==> config.mk <==
export PLATFORM = ihp-sg13g2
export DESIGN_NAME = i2s_capture_seq
export DESIGN_NICKNAME = d
export VERILOG_FILES = /design/src/rtl/i2s_capture_seq.sv
export SDC_FILE = /design/constraint.sdc
export NUM_CORES = 1
export LEC_CHECK = 0
export ABC_AREA = 1
export BUFFER_PORTS_ARGS = -buffer_cell sg13g2_buf_2
export CORE_AREA = 18 18 205 208
export CTS_CLUSTER_SIZE = 7
export DETAILED_ROUTE_END_ITERATION = 7
export DIE_AREA = 0 0 223 226
export PLACE_DENSITY_LB_ADDON = 0.05
export SYNTH_ARGS = -nofsm -noshare
export SYNTH_HDL_FRONTEND = slang
export SYNTH_SLANG_ARGS = --single-unit
==> constraint.sdc <==
create_clock -name ck -period 0.9 [get_ports ck]
set_input_delay 0.18 -clock ck [delete_from_list [all_inputs] [get_ports ck]]
set_output_delay 0.18 -clock ck [all_outputs]
set_load 0.02 [all_outputs]
==> src/rtl/i2s_capture_seq.sv <==
// rtl/i2s_capture_seq.sv - Per-frame stereo sample sequencer into the DPRAM capture ring
//
// Once per I2S frame it snapshots every left/right word of N_PAIRS I2S_RX units and
// writes them to the capture DPRAM back-to-back, one word per ck, at waddr = {chan, idx}.
// Each channel owns a ring of 2**IDX_W entries.
//
// Ports:
//   ck          in   system clock, also the DPRAM write clock
//   rst_n       in   async active-low reset
//   enable      in   capture enable, sampled only at frame detect
//   frame_posn  in   bit position within the I2S frame (from I2S_CLOCK)
//   samples     in   {right,left} per pair; pair p at [32p+31:32p]
//   we          out  DPRAM write enable (also wclke)
//   waddr       out  {chan, idx} write address
//   wdata       out  sample word being written
//   idx         out  ring slot of the most recently completed frame
//   block_done  out  1-ck pulse after the last write of ring slot 2**IDX_W-1
//   overrun     out  sticky: frame detect seen while a burst was in progress
//   clr_overrun in   clears overrun (a simultaneous set wins)
//
// Build option: CAPT_HALF_IRQ_EN also pulses block_done after slot 2**(IDX_W-1)-1,
// giving a ping-pong half-buffer notification.

module i2s_capture_seq #(
    parameter int N_PAIRS   = 2,
    parameter int CHAN_W    = 4,
    parameter int IDX_W     = 4,
    parameter int LATCH_POS = 32
) (
    input  logic                      ck,
    input  logic                      rst_n,
    input  logic                      enable,
    input  logic [5:0]                frame_posn,
    input  logic [32*N_PAIRS-1:0]     samples,
    output logic                      we,
    output logic [CHAN_W+IDX_W-1:0]   waddr,
    output logic [15:0]               wdata,
    output logic [IDX_W-1:0]          idx,
    output logic                      block_done,
    output logic                      overrun,
    input  logic                      clr_overrun
);

    localparam int               NCH      = 2 * N_PAIRS;
    localparam logic [CHAN_W:0]  CHAN_END = (CHAN_W + 1)'(NCH);
    localparam logic [CHAN_W:0]  CHAN_ONE = (CHAN_W + 1)'(1);
    localparam logic [5:0]       POS      = 6'(LATCH_POS);
    localparam logic [IDX_W-1:0] IDX_LAST = '1;

    typedef enum logic [1:0] {
        S_IDLE,
        S_LATCH,
        S_WRITE
    } state_t;

    state_t                  state;
    logic [5:0]              frame_posn_q;
    logic [32*N_PAIRS-1:0]   shadow;
    logic [CHAN_W:0]         chan;
    logic [IDX_W-1:0]        widx;
    logic                    det;
    logic                    bd_hit;

    // Rising edge into LATCH_POS: one detect per frame however long the value is held.
    assign det = (frame_posn == POS) && (frame_posn_q != POS);

`ifdef CAPT_HALF_IRQ_EN
    localparam logic [IDX_W-1:0] IDX_HALF_LAST = {1'b0, {(IDX_W - 1){1'b1}}};
    assign bd_hit = (widx == IDX_LAST) || (widx == IDX_HALF_LAST);
`else
    assign bd_hit = (widx == IDX_LAST);
`endif

    // The packed samples vector already orders its 16-bit words as
    // left0, right0, left1, right1, ... which is exactly channel order, so the
    // shadow is simply shifted down one word per write.
    always_ff @(posedge ck or negedge rst_n) begin
        if (!rst_n) begin
            state        <= S_IDLE;
            frame_posn_q <= '0;
            shadow       <= '0;
            chan         <= '0;
            widx         <= '0;
            we           <= 1'b0;
            waddr        <= '0;
            wdata        <= '0;
            idx          <= '0;
            block_done   <= 1'b0;
            overrun      <= 1'b0;
        end else begin
            frame_posn_q <= frame_posn;
            block_done   <= 1'b0;

            if (det && (state != S_IDLE)) begin
                overrun <= 1'b1;
            end else if (clr_overrun) begin
                overrun <= 1'b0;
            end

            case (state)
                S_IDLE: begin
                    we <= 1'b0;
                    if (det && enable) begin
                        shadow <= samples;
                        state  <= S_LATCH;
                    end
                end
                S_LATCH: begin
                    we     <= 1'b1;
                    waddr  <= {CHAN_W'(0), widx};
                    wdata  <= shadow[15:0];
                    shadow <= shadow >> 16;
                    chan   <= CHAN_ONE;
                    state  <= S_WRITE;
                end
                S_WRITE: begin
                    if (chan == CHAN_END) begin
                        we         <= 1'b0;
                        state      <= S_IDLE;
                        idx        <= widx;
                        widx       <= widx + 1'b1;
                        block_done <= bd_hit;
                    end else begin
                        we     <= 1'b1;
                        waddr  <= {chan[CHAN_W-1:0], widx};
                        wdata  <= shadow[15:0];
                        shadow <= shadow >> 16;
                        chan   <= chan + CHAN_ONE;
                    end
                end
                default: begin
                    we    <= 1'b0;
                    state <= S_IDLE;
                end
            endcase
        end
    end

endmodule

Word level (Yosys, flattened, before mapping) --
Cells that the tools add are included.
Word-level totals: flip-flop bits (word level) 112, bits of input ports 74, output and inout bits 31, word-level logic and storage cells 52
Operators by class: add/sub/neg operators 2, equality and inequality tests 9, mux-type cells 18, reduce and logical (&&, ||, !) cells 12
Operator list (count):
- 64-bit one-hot mux with 3 select lines | 1
- 64-bit two-way mux | 2
- 16-bit one-hot mux with 2 select lines | 1
- 16-bit two-way mux | 1
- 8-bit one-hot mux with 2 select lines | 1
- 5-bit one-hot mux with 2 select lines | 1
- 8-bit two-way mux | 1
- 6-bit equality test (second input constant) | 1
- 2-bit inequality test (second input constant) | 3
- 6-bit inequality test (second input constant) | 1
- 2-bit one-hot mux with 3 select lines | 1
- 2-bit AND reduction | 3
- 2-bit nonzero test | 3
- 5-bit by 1-bit adder with 5-bit output (second input constant) | 1
- 5-bit by 3-bit equality test with 1-bit output (second input constant) | 1
- 1-bit two-way mux | 5
- 5-bit two-way mux | 1
- 4-bit by 1-bit adder with 4-bit output (second input constant) | 1
- 4-bit equality test (second input constant) | 1
- 2-bit two-way mux | 2
- 1-bit logical AND | 3
- 3-bit AND reduction | 1
- 3-bit nonzero test | 1
- 2-bit by 1-bit equality test with 1-bit output (second input constant) | 1
- other kinds (3) | 3

Depth between registers and ports, before layout --
Gate-level depths: netlist of run 1.
word-level depth 5, depth in mapped cells 10

Worst setup path before layout of run 1 --
No wires, ideal clock.
path kind reg-to-reg, start register chan[2], end register shadow[54], data arrival time 878 ps, data required time 782 ps, slack -96 ps, cell stages (with the launch flop) 11, path buffers 3, period minus slack after synthesis 996 ps, cell sequence dfrbpq_1 inv_2 nor2_2 nand3_1 a21oi_2 buf_8 nand2_2 buf_8 buf_16 nand2_2 nand2_2
Between the ends: word-level cells in the longest chain between the ends 3
RTL lines:
- from (decl) | RTL line 59 | logic [CHAN_W:0] chan;
- from (signal assigned) | RTL line 128 | chan <= chan + CHAN_ONE;
- 5-bit by 3-bit equality test with 1-bit output | RTL line 117 | if (chan == CHAN_END) begin
- 2-bit inequality test (no source line)
- 3-bit AND reduction (no source line)
- to (signal assigned) | RTL line 104 | shadow <= samples;
- to (signal assigned) | RTL line 112 | shadow <= shadow >> 16;
- to (signal assigned) | RTL line 127 | shadow <= shadow >> 16;
- to (decl) | RTL line 58 | logic [32*N_PAIRS-1:0] shadow;
No other way between the ends. A chain may end at the register's enable or synchronous reset.

Worst setup path after layout of run 1 --
start register chan[2], end register widx[3]
Between the ends: word-level cells in the longest chain between the ends 2
RTL lines:
- 5-bit by 3-bit equality test with 1-bit output | RTL line 117
- 2-bit AND reduction (no source line)
- to (signal assigned) | RTL line 121 | widx <= widx + 1'b1;
- to (decl) | RTL line 60 | logic [IDX_W-1:0] widx;
No other way between the ends.

==> flow_summary_export.csv, run 1 <==
group,metric,value,unit
setup_path,timing.critical_path.required,1090,ps
synth,synth.cell_area,0.01027,mm2
floorplan,die_h,226,um
cells_and_area,post_route_cells_drive_above_1_share,44.68,%
timing,remaining_max_slew_budget_at_the_tightest_pin,93.01,%
synth,yosys_register_bits,112,
setup_path,timing.critical_path.fanout_max,4,
cts,insertion_delay,300,ps
route,vias_per_cell,5.262,
timing,finalCritPeriodShare,123.9,%
placed_design,finalWeightedCongestion,0.5041,
setup_path,cpMaxStageDelayCell,"sg13g2_dfrbpq_2",
synth,syn_inst,543,
pwr,peakVddDrop,19650,uV
hold_path,worst_hold_startpoint,"samples[49]",
route,first_iter_violations,167,
synth,synth.top_cells.by_count,"sg13g2_nand2_2 (122), sg13g2_dfrbpq_1 (112), sg13g2_nand3_1 (70), sg13g2_mux2_1 (49), sg13g2_nand2_1 (42)",
route,first_pass_drt_iterations,4,
timing,grt_setup_unrepaired,"yes",
hold_path,hold-path-cell-count,4,
cts,clkSlewWorstSetupHoldPaths,30,ps
floorplan,die_area,0.05040,mm2
setup_path,reg2reg_start,"chan[2]",
setup_path,timing.rr.end,"widx[3]",
floorplan,chipWidth,223,um
cts,cts.root.buffer_cell,"sg13g2_buf_8",
cts,htreeDepth,4,
cts,tritoncts_num_sinks,112,
setup_path,ff2ff_path_depth,9,
synth,yosys.area.top_type,"sg13g2_dfrbpq_1",
cells_and_area,nets,832,
timing,max_fanout_violation_count,1,
timing,min_period,1115,ps
route,detail_route.wirelength,20210,um
timing,fmax,896.9,MHz
global_route,grt.overflow.total,0,
cts,tritoncts,"built",
route,drcViolationCount,0,
pwr,leakage,1457,nW
timing,drv_slew,0,
timing,final_critical_path_setup_slack,-214.9,ps
synth,avg_cell_area_syn,18.92,um2
synth,synth_nets,617,
status,violated_checks,"fanout limit, setup timing",
cells_and_area,antennaDiodeCount,0,
global_route,grt_start_max_net_pins,17,
route,routed_wire_length_per_instance,26.24,um
cts,tritoncts_buffer_count,17,
global_route,first_global_vias,4656,
timing,report.final.setup_viol,103,
setup_path,arrival,1300,ps
floorplan,placement_rows,50,
floorplan,initial_core_util,29.11,%
synth,synth.top_cells.by_area,"sg13g2_dfrbpq_1 (53%), sg13g2_nand2_2 (13%), sg13g2_mux2_1 (8.7%)",
hold_path,min_to,"shadow[49]",
placed_design,hpwl_after_detailed_placement,15910,um
setup_path,cpPeakStageDelay,190,ps
setup_path,category_of_the_critical_setup_timing_path,"register to register",
global_route,track_usage,5.516,%
timing,worst_slew_pin_tran,175.3,ps
cts,max-clock-path-buffers,2,
floorplan,core_area,0.03529,mm2
cells_and_area,final.fill_count,2270,
setup_path,end_kind,"register",
placed_design,detailed_place.area,0.01197,mm2
synth,yosysWarnings,1,
cells_and_area,layout-area-overhead-vs-synth,32.10,%
timing,hold_violations,0,
pwr,power.density_cell_area,1543,mW/mm2
timing,clock_skew,4.859,ps
pwr,post-layout-total-power,20.93,mW
status,outcome,"finished, violations left",
setup_path,start_kind,"register",
global_route,grt_antenna_before_repair,0,
synth,synth.top_cell.area_share,53.42,%
hold_path,hold_path_class,"input port to register",
synth,yosysSeqAreaShare,53.42,%
global_route,grt_first_pass_wirelength,31470,um
floorplan,num_io_pins,105,
synth,synthFlopType,"sg13g2_dfrbpq_1",
route,route.vias.total,4052,
setup_path,regToRegSetupSlack,-210,ps
route,detail-route-antenna-nets,0,
setup_path,critical_path.cell_chain,"inv_2 > nor2_2 > nand3_1 > buf_1 > buf_2 > nor2_2 > nand3_1 > buf_4 > xnor2_1",
run,drv.max_cap_violation_count,0,
cells_and_area,final_area,0.01357,mm2
synth,post-synth-top-count-cell,"sg13g2_nand2_2",
placed_design,port_buffers,104,
synth,netlist-cell-type-count,22,
floorplan,tap-cell-count,0,
-- what timing repair did --
action	CTS	global route
endpoints found under the hold margin	7	0
setup buffers	10	5
pin swaps	11	18
endpoints found under the setup margin	105	105
gates resized for setup	32	28
hold buffers	7	0
-- critical path, delay by kind of cell (launching register included) --
| kind | cells | cell delay (ps) |
|---|---|---|
| xor+xnor | 1 | 80 |
| buf+inv | 4 | 330 |
| flops | 1 | 190 |
| simple gates | 4 | 410 |
-- registers in the layout, summed over array words and instances, names as in the netlist --
name and count:
state 2, chan 5, overrun 1, waddr 8, frame_posn_q 6, wdata 16, idx 4, block_done 1
widx 4, we 1, shadow 64
-- cells by family after synthesis --
logic type             share of synthesized area (%)
flip-flops                                     53.42
multiplexers                                   8.656
AND/OR/NAND/NOR                                25.15
AO/OA/AOI/OAI                                  3.233
XOR/XNOR                                      0.7066
buffers and inverters                          8.832
-- metal layers --
metal	up-vias	wire (um)	track usage [%]
Metal3	18	9016	9.071
Metal2	1741	11130	13.37
Metal5	-	0	0
Metal4	0	54	0
Metal1	2293	-	-
-- cell type report --
type / instances / area (um2) / share of cell area, %
repair buffers: 232 / 3114 / 22.95
flip-flops and latches: 112 / 5494 / 40.49
multi-input cells: 361 / 3915 / 28.86
inverters: 34 / 194.1 / 1.431
clock buffers: 31 / 851.0 / 6.272
-- how the worst max path moves through the flow --
stage | start | slack (ps) | depth (start not counted) | end
floorplan | chan[1] | -80 | 9 | shadow[54]
global placement | frame_posn[0] | -270 | 11 | shadow[56]
detailed placement | frame_posn[4] | -290 | 11 | shadow[55]
CTS | chan[1] | -200 | 9 | shadow[55]
global route | chan[1] | -290 | 8 | widx[3]
finish | chan[2] | -210 | 9 | widx[3]
-- power breakdown --
part / switching [mW] / total (mW) / internal, mW
Combinational: 2.96 / 6.60 / 3.64
Sequential: 0.597 / 10.0 / 9.43
Clock: 1.47 / 4.31 / 2.84
Total: 5.03 / 20.9 / 15.9
-- layout by cell type (no fill, tap or decap), drive strengths merged --
master       count
buf            256
nand2          164
dfrbpq         112
nand3           70
mux2            49
inv             34
o21ai           31
nor2b           19
nor2            15
dlygate4sd3      7
a21oi            5
xnor2            4
nand2b           2
nor3             1
xor2             1
-- through the flow --
step / setup TNS [ps] / utilization, % / hold WS [ps] / setup WS (ps) / cells
CTS: -16410 / 37.68 / 85.87 / -204.0 / 766
global placement: -22690 / 33.91 / 275.1 / -274.2 / 718
finish: -16480 / 38.45 / 107.6 / -214.9 / 770
global route: -23530 / 38.45 / 84.65 / -285.2 / 770
detailed placement: -23590 / 33.91 / 278.2 / -289.2 / 718
floorplan: -5305 / - / 212.2 / -82.42 / 543
(Power assumes the default switching activity.)
==> run 2: changes to the inputs <==
==> constraint.sdc (replaced) <==
create_clock -name ck -period 0.96 [get_ports ck]
set_input_delay 0.192 -clock ck [delete_from_list [all_inputs] [get_ports ck]]
set_output_delay 0.192 -clock ck [all_outputs]
set_load 0.02 [all_outputs]
==> flow_summary_export.csv, run 2 (synthesis gave the netlist of run 1 again) <==
group,metric,value,unit
timing,worst_slew_pin_tran,175.5,ps
cts,insertion_delay,300,ps
setup_path,category_of_the_critical_setup_timing_path,"register to register",
placed_design,port_buffers,104,
floorplan,die_h,226,um
timing,max_fanout_violation_count,1,
timing,drv_slew,0,
pwr,peakVddDrop,18100,uV
placed_design,finalWeightedCongestion,0.5088,
cells_and_area,mostFrequentLayoutCell,"sg13g2_nand2_2",
pwr,leakage,1450,nW
global_route,grt_start_max_net_pins,17,
cts,cts.root.buffer_cell,"sg13g2_buf_8",
floorplan,die_area,0.05040,mm2
pwr,sequentialPowerShare,46.6,%
pwr,switching_share,24.04,%
setup_path,timing.critical_path.fanout_max,6,
cells_and_area,commonest_non_fill_non_tap_cells_in_the_layout,"sg13g2_nand2_2 (146), sg13g2_buf_2 (123), sg13g2_dfrbpq_1 (110)",
setup_path,arrival,1350,ps
global_route,first_global_vias,4692,
placed_design,hpwl_after_detailed_placement,16140,um
route,detail_route.wirelength,20700,um
route,detail-route-antenna-nets,0,
cts,max-clock-path-buffers,2,
timing,hold_violations,0,
timing,hold_slack,32.34,ps
cells_and_area,core_util_final,39.42,%
route,routed_wire_length_per_instance,26.58,um
run,drv.max_cap_violation_count,0,
route,route.vias.total,4111,
cells_and_area,final.fill_count,2215,
pwr,comb_power_share,33.4,%
route,drcViolationCount,0,
pwr,power.density_cell_area,1453,mW/mm2
setup_path,end_kind,"register",
floorplan,placement_rows,50,
pwr,power_switching,4.860,mW
cells_and_area,layout-area-overhead-vs-synth,35.44,%
floorplan,tap-cell-count,0,
setup_path,start_kind,"register",
cts,htreeDepth,4,
cells_and_area,nets,841,
cts,tritoncts_num_sinks,112,
timing,clock_skew,4.058,ps
cts,tritoncts_buffer_count,17,
cells_and_area,combined_area_of_the_multi_input_logic_cells,0.003988,mm2
timing,finalCritPeriodShare,121.2,%
cells_and_area,post_layout_nonfiller_instances,779,
hold_path,hold_path_class,"input port to register",
floorplan,initial_core_util,29.11,%
status,outcome,"finished, violations left",
timing,fmax,859.7,MHz
route,vias_per_cell,5.277,
timing,final_critical_path_setup_slack,-203.2,ps
setup_path,timing.critical_path.required,1150,ps
route,first_iter_violations,139,
timing,remaining_max_slew_budget_at_the_tightest_pin,93.00,%
placed_design,cells_after_dpl,725,
global_route,grt_first_pass_wirelength,32030,um
route,first_pass_drt_iterations,4,
pwr,power_frac_clock,20.0,%
global_route,grt.overflow.total,0,
floorplan,chipWidth,223,um
timing,report.final.setup_viol,103,
floorplan,core_area,0.03529,mm2
pwr,post-layout-total-power,20.22,mW
cells_and_area,post_route_cells_drive_above_1_share,47.50,%
pwr,internal_power,15.35,mW
cells_and_area,reg_top3,"shadow: 64 flops, wdata: 16 flops, waddr: 8 flops",
timing,min_period,1163,ps
global_route,grt_antenna_before_repair,0,
cells_and_area,area.sequential,0.005490,mm2
cells_and_area,antennaDiodeCount,0,
cts,clkSlewWorstSetupHoldPaths,30,ps
cells_and_area,largest_register_ff_count,64,
global_route,track_usage,5.646,%
status,violated_checks,"fanout limit, setup timing",
placed_design,detailed_place.area,0.01196,mm2
cts,tritoncts,"built",
cells_and_area,registers.top_by_ff_count,"shadow",
cells_and_area,final_area,0.01391,mm2
floorplan,num_io_pins,105,
timing,grt_setup_unrepaired,"yes",
run 2: cell types whose count changed in the layout (fill, tap and decap cells not counted), sizes merged:
cell	previous run	this run
buf	256	266
dlygate4sd3	7	6
run 2: repair_timing:
item,in CTS,in global routing
setup endpoints to repair,103,105
gates resized for setup,45,67
hold buffers,6,0
hold endpoints to repair,6,0
setup buffers,12,9
pin swaps,7,9
run 2: worst max-delay path, stage by stage (launching register included):
cell	delay [ps]
sg13g2_dfrbpq_2	200
sg13g2_inv_4	30
sg13g2_nor2_2	40
sg13g2_nand3_1	120
sg13g2_a21oi_2	150
sg13g2_buf_8	110
sg13g2_nand2_2	110
sg13g2_buf_8	130
sg13g2_buf_8	90
sg13g2_nand2_2	40
sg13g2_nand2_2	30
run 2: layout make-up:
class	instances	area share, %
clock buffers	31	6.117
inverters	34	1.487
flip-flops and latches	112	39.47
repair buffers	241	24.26
multi-input cells	361	28.67
run 2: path summary, 6_finish.rpt:
check                                  end  depth (start not counted)         from  slack (ps)
worst max-delay path            shadow[43]                         10      chan[2]        -200
worst min-delay path               overrun                          2  clr_overrun          30
worst max register to register  shadow[43]                         10      chan[2]        -200
worst min register to register     widx[3]                          1      widx[3]         280
max in group asynchronous        shadow[5]                          3        rst_n         440
min in group asynchronous         wdata[3]                          2        rst_n         240
run 2: routing by layer:
layer | GRT usage [%] | vias up | wire length [um]
Metal1 | - | 2321 | -
Metal2 | 13.17 | 1782 | 10870
Metal3 | 9.701 | 8 | 9809
Metal4 | 0 | 0 | 20
Metal5 | 0 | - | 0
run 2: metrics by stage:
step                      setup TNS, ps  worst slack (ps)
after floorplan                   -1318            -22.42
after global placement           -19660            -268.2
after detailed placement         -19870            -365.3
after CTS                        -18630            -244.2
after global routing             -25080            -296.1
final                            -16580            -203.2
run 2: power by group through the flow:
stage | clock, mW | combinational (mW) | sequential (mW)
after floorplan | 0 | 3.81 | 9.54
after global placement | 0 | 5.65 | 9.47
after detailed placement | 0 | 5.66 | 9.48
after CTS | 4.15 | 6.30 | 9.44
after global routing | 4.34 | 7.36 | 9.59
final | 4.04 | 6.75 | 9.43
==> run 3: changes to the inputs <==
==> constraint.sdc (replaced) <==
create_clock -name ck -period 1.25 [get_ports ck]
set_input_delay 0.25 -clock ck [delete_from_list [all_inputs] [get_ports ck]]
set_output_delay 0.25 -clock ck [all_outputs]
set_load 0.02 [all_outputs]
==> flow_summary_export.csv, run 3 (synthesis gave the netlist of run 1 again) <==
group,metric,value,unit
cts,tritoncts_buffer_count,17,
setup_path,category_of_the_critical_setup_timing_path,"register to register",
cells_and_area,area.sequential,0.005490,mm2
run,drv.max_cap_violation_count,0,
setup_path,start_kind,"register",
cts,cts.root.buffer_cell,"sg13g2_buf_8",
timing,drv_slew,0,
placed_design,finalWeightedCongestion,0.5098,
hold_path,worst_hold_startpoint,"frame_posn[1]",
cells_and_area,largest_register_ff_count,64,
pwr,peakVddDrop,34150,uV
setup_path,ff2ff_path_depth,10,
cts,clkSlewWorstSetupHoldPaths,30,ps
cells_and_area,layout-area-overhead-vs-synth,22.43,%
timing,remaining_max_slew_budget_at_the_tightest_pin,90.46,%
floorplan,chipWidth,223,um
setup_path,timing.critical_path.required,1430,ps
cells_and_area,final_area,0.01258,mm2
route,vias_per_cell,5.478,
timing,min_period,1134,ps
setup_path,reg2reg_start,"chan[2]",
placed_design,detailed_place.area,0.01166,mm2
timing,report.final.setup_viol,0,
route,drcViolationCount,0,
floorplan,die_area,0.05040,mm2
placed_design,port_buffers,104,
floorplan,num_io_pins,105,
cts,insertion_delay,300,ps
pwr,leakage,1507,nW
route,route.vias.total,3988,
floorplan,die_h,226,um
route,first_iter_violations,108,
setup_path,critical_path.cell_chain,"inv_2 > nor2_2 > nand3_1 > a21oi_2 > buf_1 > nand2_2 > buf_4 > buf_1 > nand2_1 > nand2_1",
cells_and_area,core_util_final,35.64,%
route,first_pass_drt_iterations,4,
timing,finalCritPeriodShare,90.76,%
hold_path,hold-path-cell-count,1,
route,routed_wire_length_per_instance,27.12,um
cells_and_area,post_route_cells_drive_above_1_share,42.03,%
floorplan,placement_rows,50,
cts,htreeDepth,4,
cells_and_area,reg_top3,"shadow: 64 flops, wdata: 16 flops, waddr: 8 flops",
timing,hold_violations,0,
timing,worst_slew_pin_tran,239.1,ps
pwr,post-layout-total-power,14.28,mW
cts,tritoncts_num_sinks,112,
global_route,grt.overflow.total,0,
placed_design,detailedPlace.worstSlack,-216.9,ps
floorplan,core_area,0.03529,mm2
global_route,track_usage,5.445,%
route,detail-route-antenna-nets,0,
cts,max-clock-path-buffers,2,
cells_and_area,combined_area_of_the_multi_input_logic_cells,0.003885,mm2
global_route,grt_first_pass_wirelength,30760,um
setup_path,cpPeakStageDelay,200,ps
global_route,first_global_vias,4593,
floorplan,initial_core_util,29.11,%
setup_path,arrival,1310,ps
setup_path,startpoint,"chan[2]",
cells_and_area,final.fill_count,2265,
placed_design,hpwl_after_detailed_placement,15790,um
pwr,power.density_cell_area,1135,mW/mm2
setup_path,timing.critical_path.fanout_max,7,
global_route,grt_start_max_net_pins,17,
status,outcome,"finished, violations left",
cells_and_area,registers.top_by_ff_count,"shadow",
route,detail_route.wirelength,19750,um
global_route,grt_antenna_before_repair,0,
timing,fmax,881.5,MHz
setup_path,cpMaxStageDelayCell,"sg13g2_dfrbpq_2",
cells_and_area,commonest_non_fill_non_tap_cells_in_the_layout,"sg13g2_nand2_2 (123), sg13g2_buf_2 (120), sg13g2_dfrbpq_1 (110)",
timing,final_critical_path_setup_slack,115.5,ps
cts,tritoncts,"built",
cells_and_area,nets,804,
timing,max_fanout_violation_count,1,
floorplan,tap-cell-count,0,
hold_path,hold_path_class,"input port to register",
timing,grt_setup_unrepaired,"yes",
cells_and_area,antennaDiodeCount,0,
cells_and_area,mostFrequentLayoutCell,"sg13g2_nand2_2",
status,violated_checks,"fanout limit",
setup_path,end_kind,"register",
timing,clock_skew,2.435,ps
## run 3: path summary, 6_finish.rpt
path / endpoint / slack, ps
max: shadow[46] / 120
min: frame_posn_q[1] / 40
max reg2reg: shadow[46] / 120
min reg2reg: state[0] / 280
max in group asynchronous: frame_posn_q[3] / 630
min in group asynchronous: shadow[42] / 240
## run 3: metrics by stage
stage / cells / setup TNS [ps] / hold WS, ps
3_5_place_dp: 701 / -4772 / 273.9
2_1_floorplan: 543 / 0 / 258.5
6_report: 728 / 0 / 44.01
4_1_cts: 718 / 0 / 19.07
3_3_place_gp: 700 / -2330 / 276.3
5_1_grt: 728 / -141.4 / 11.85
## run 3: routing by layer
| metal | vias up | GRT usage, % | wire (um) |
|---|---|---|---|
| Metal1 | 2227 | - | - |
| Metal2 | 1740 | 12.42 | 10200 |
| Metal3 | 21 | 9.583 | 9471 |
| Metal4 | 0 | 0 | 76 |
| Metal5 | - | 0 | 0 |
## run 3: worst max-delay path: cells and delay by family (launching register included)
kind / cells / cell delay [ps]
and+or+nand+nor: 5 / 320
DFF: 1 / 200
buffers and inverters: 4 / 360
AOI/OAI and AO/OA: 1 / 150
## run 3: where the power goes
part | switching, mW | internal [mW]
combinational | 2.00 | 2.12
clock | 1.00 | 1.92
sequential | 0.450 | 6.78
total | 3.45 | 10.8
## run 3: timing repair
item	4_1_cts	5_1_grt
endpoints found under the setup margin	8	51
cloned	0	0
gates resized for setup	1	15
setup buffers	0	10
hold buffers	0	0
pin swaps	0	6
## run 3: area by class of cell
class / count / share of cell area, %
Clock buffer: 17 / 5.959
Inverter: 34 / 1.529
Sequential cell: 112 / 43.66
Timing Repair Buffer: 204 / 17.96
Multi-Input combinational cell: 361 / 30.89
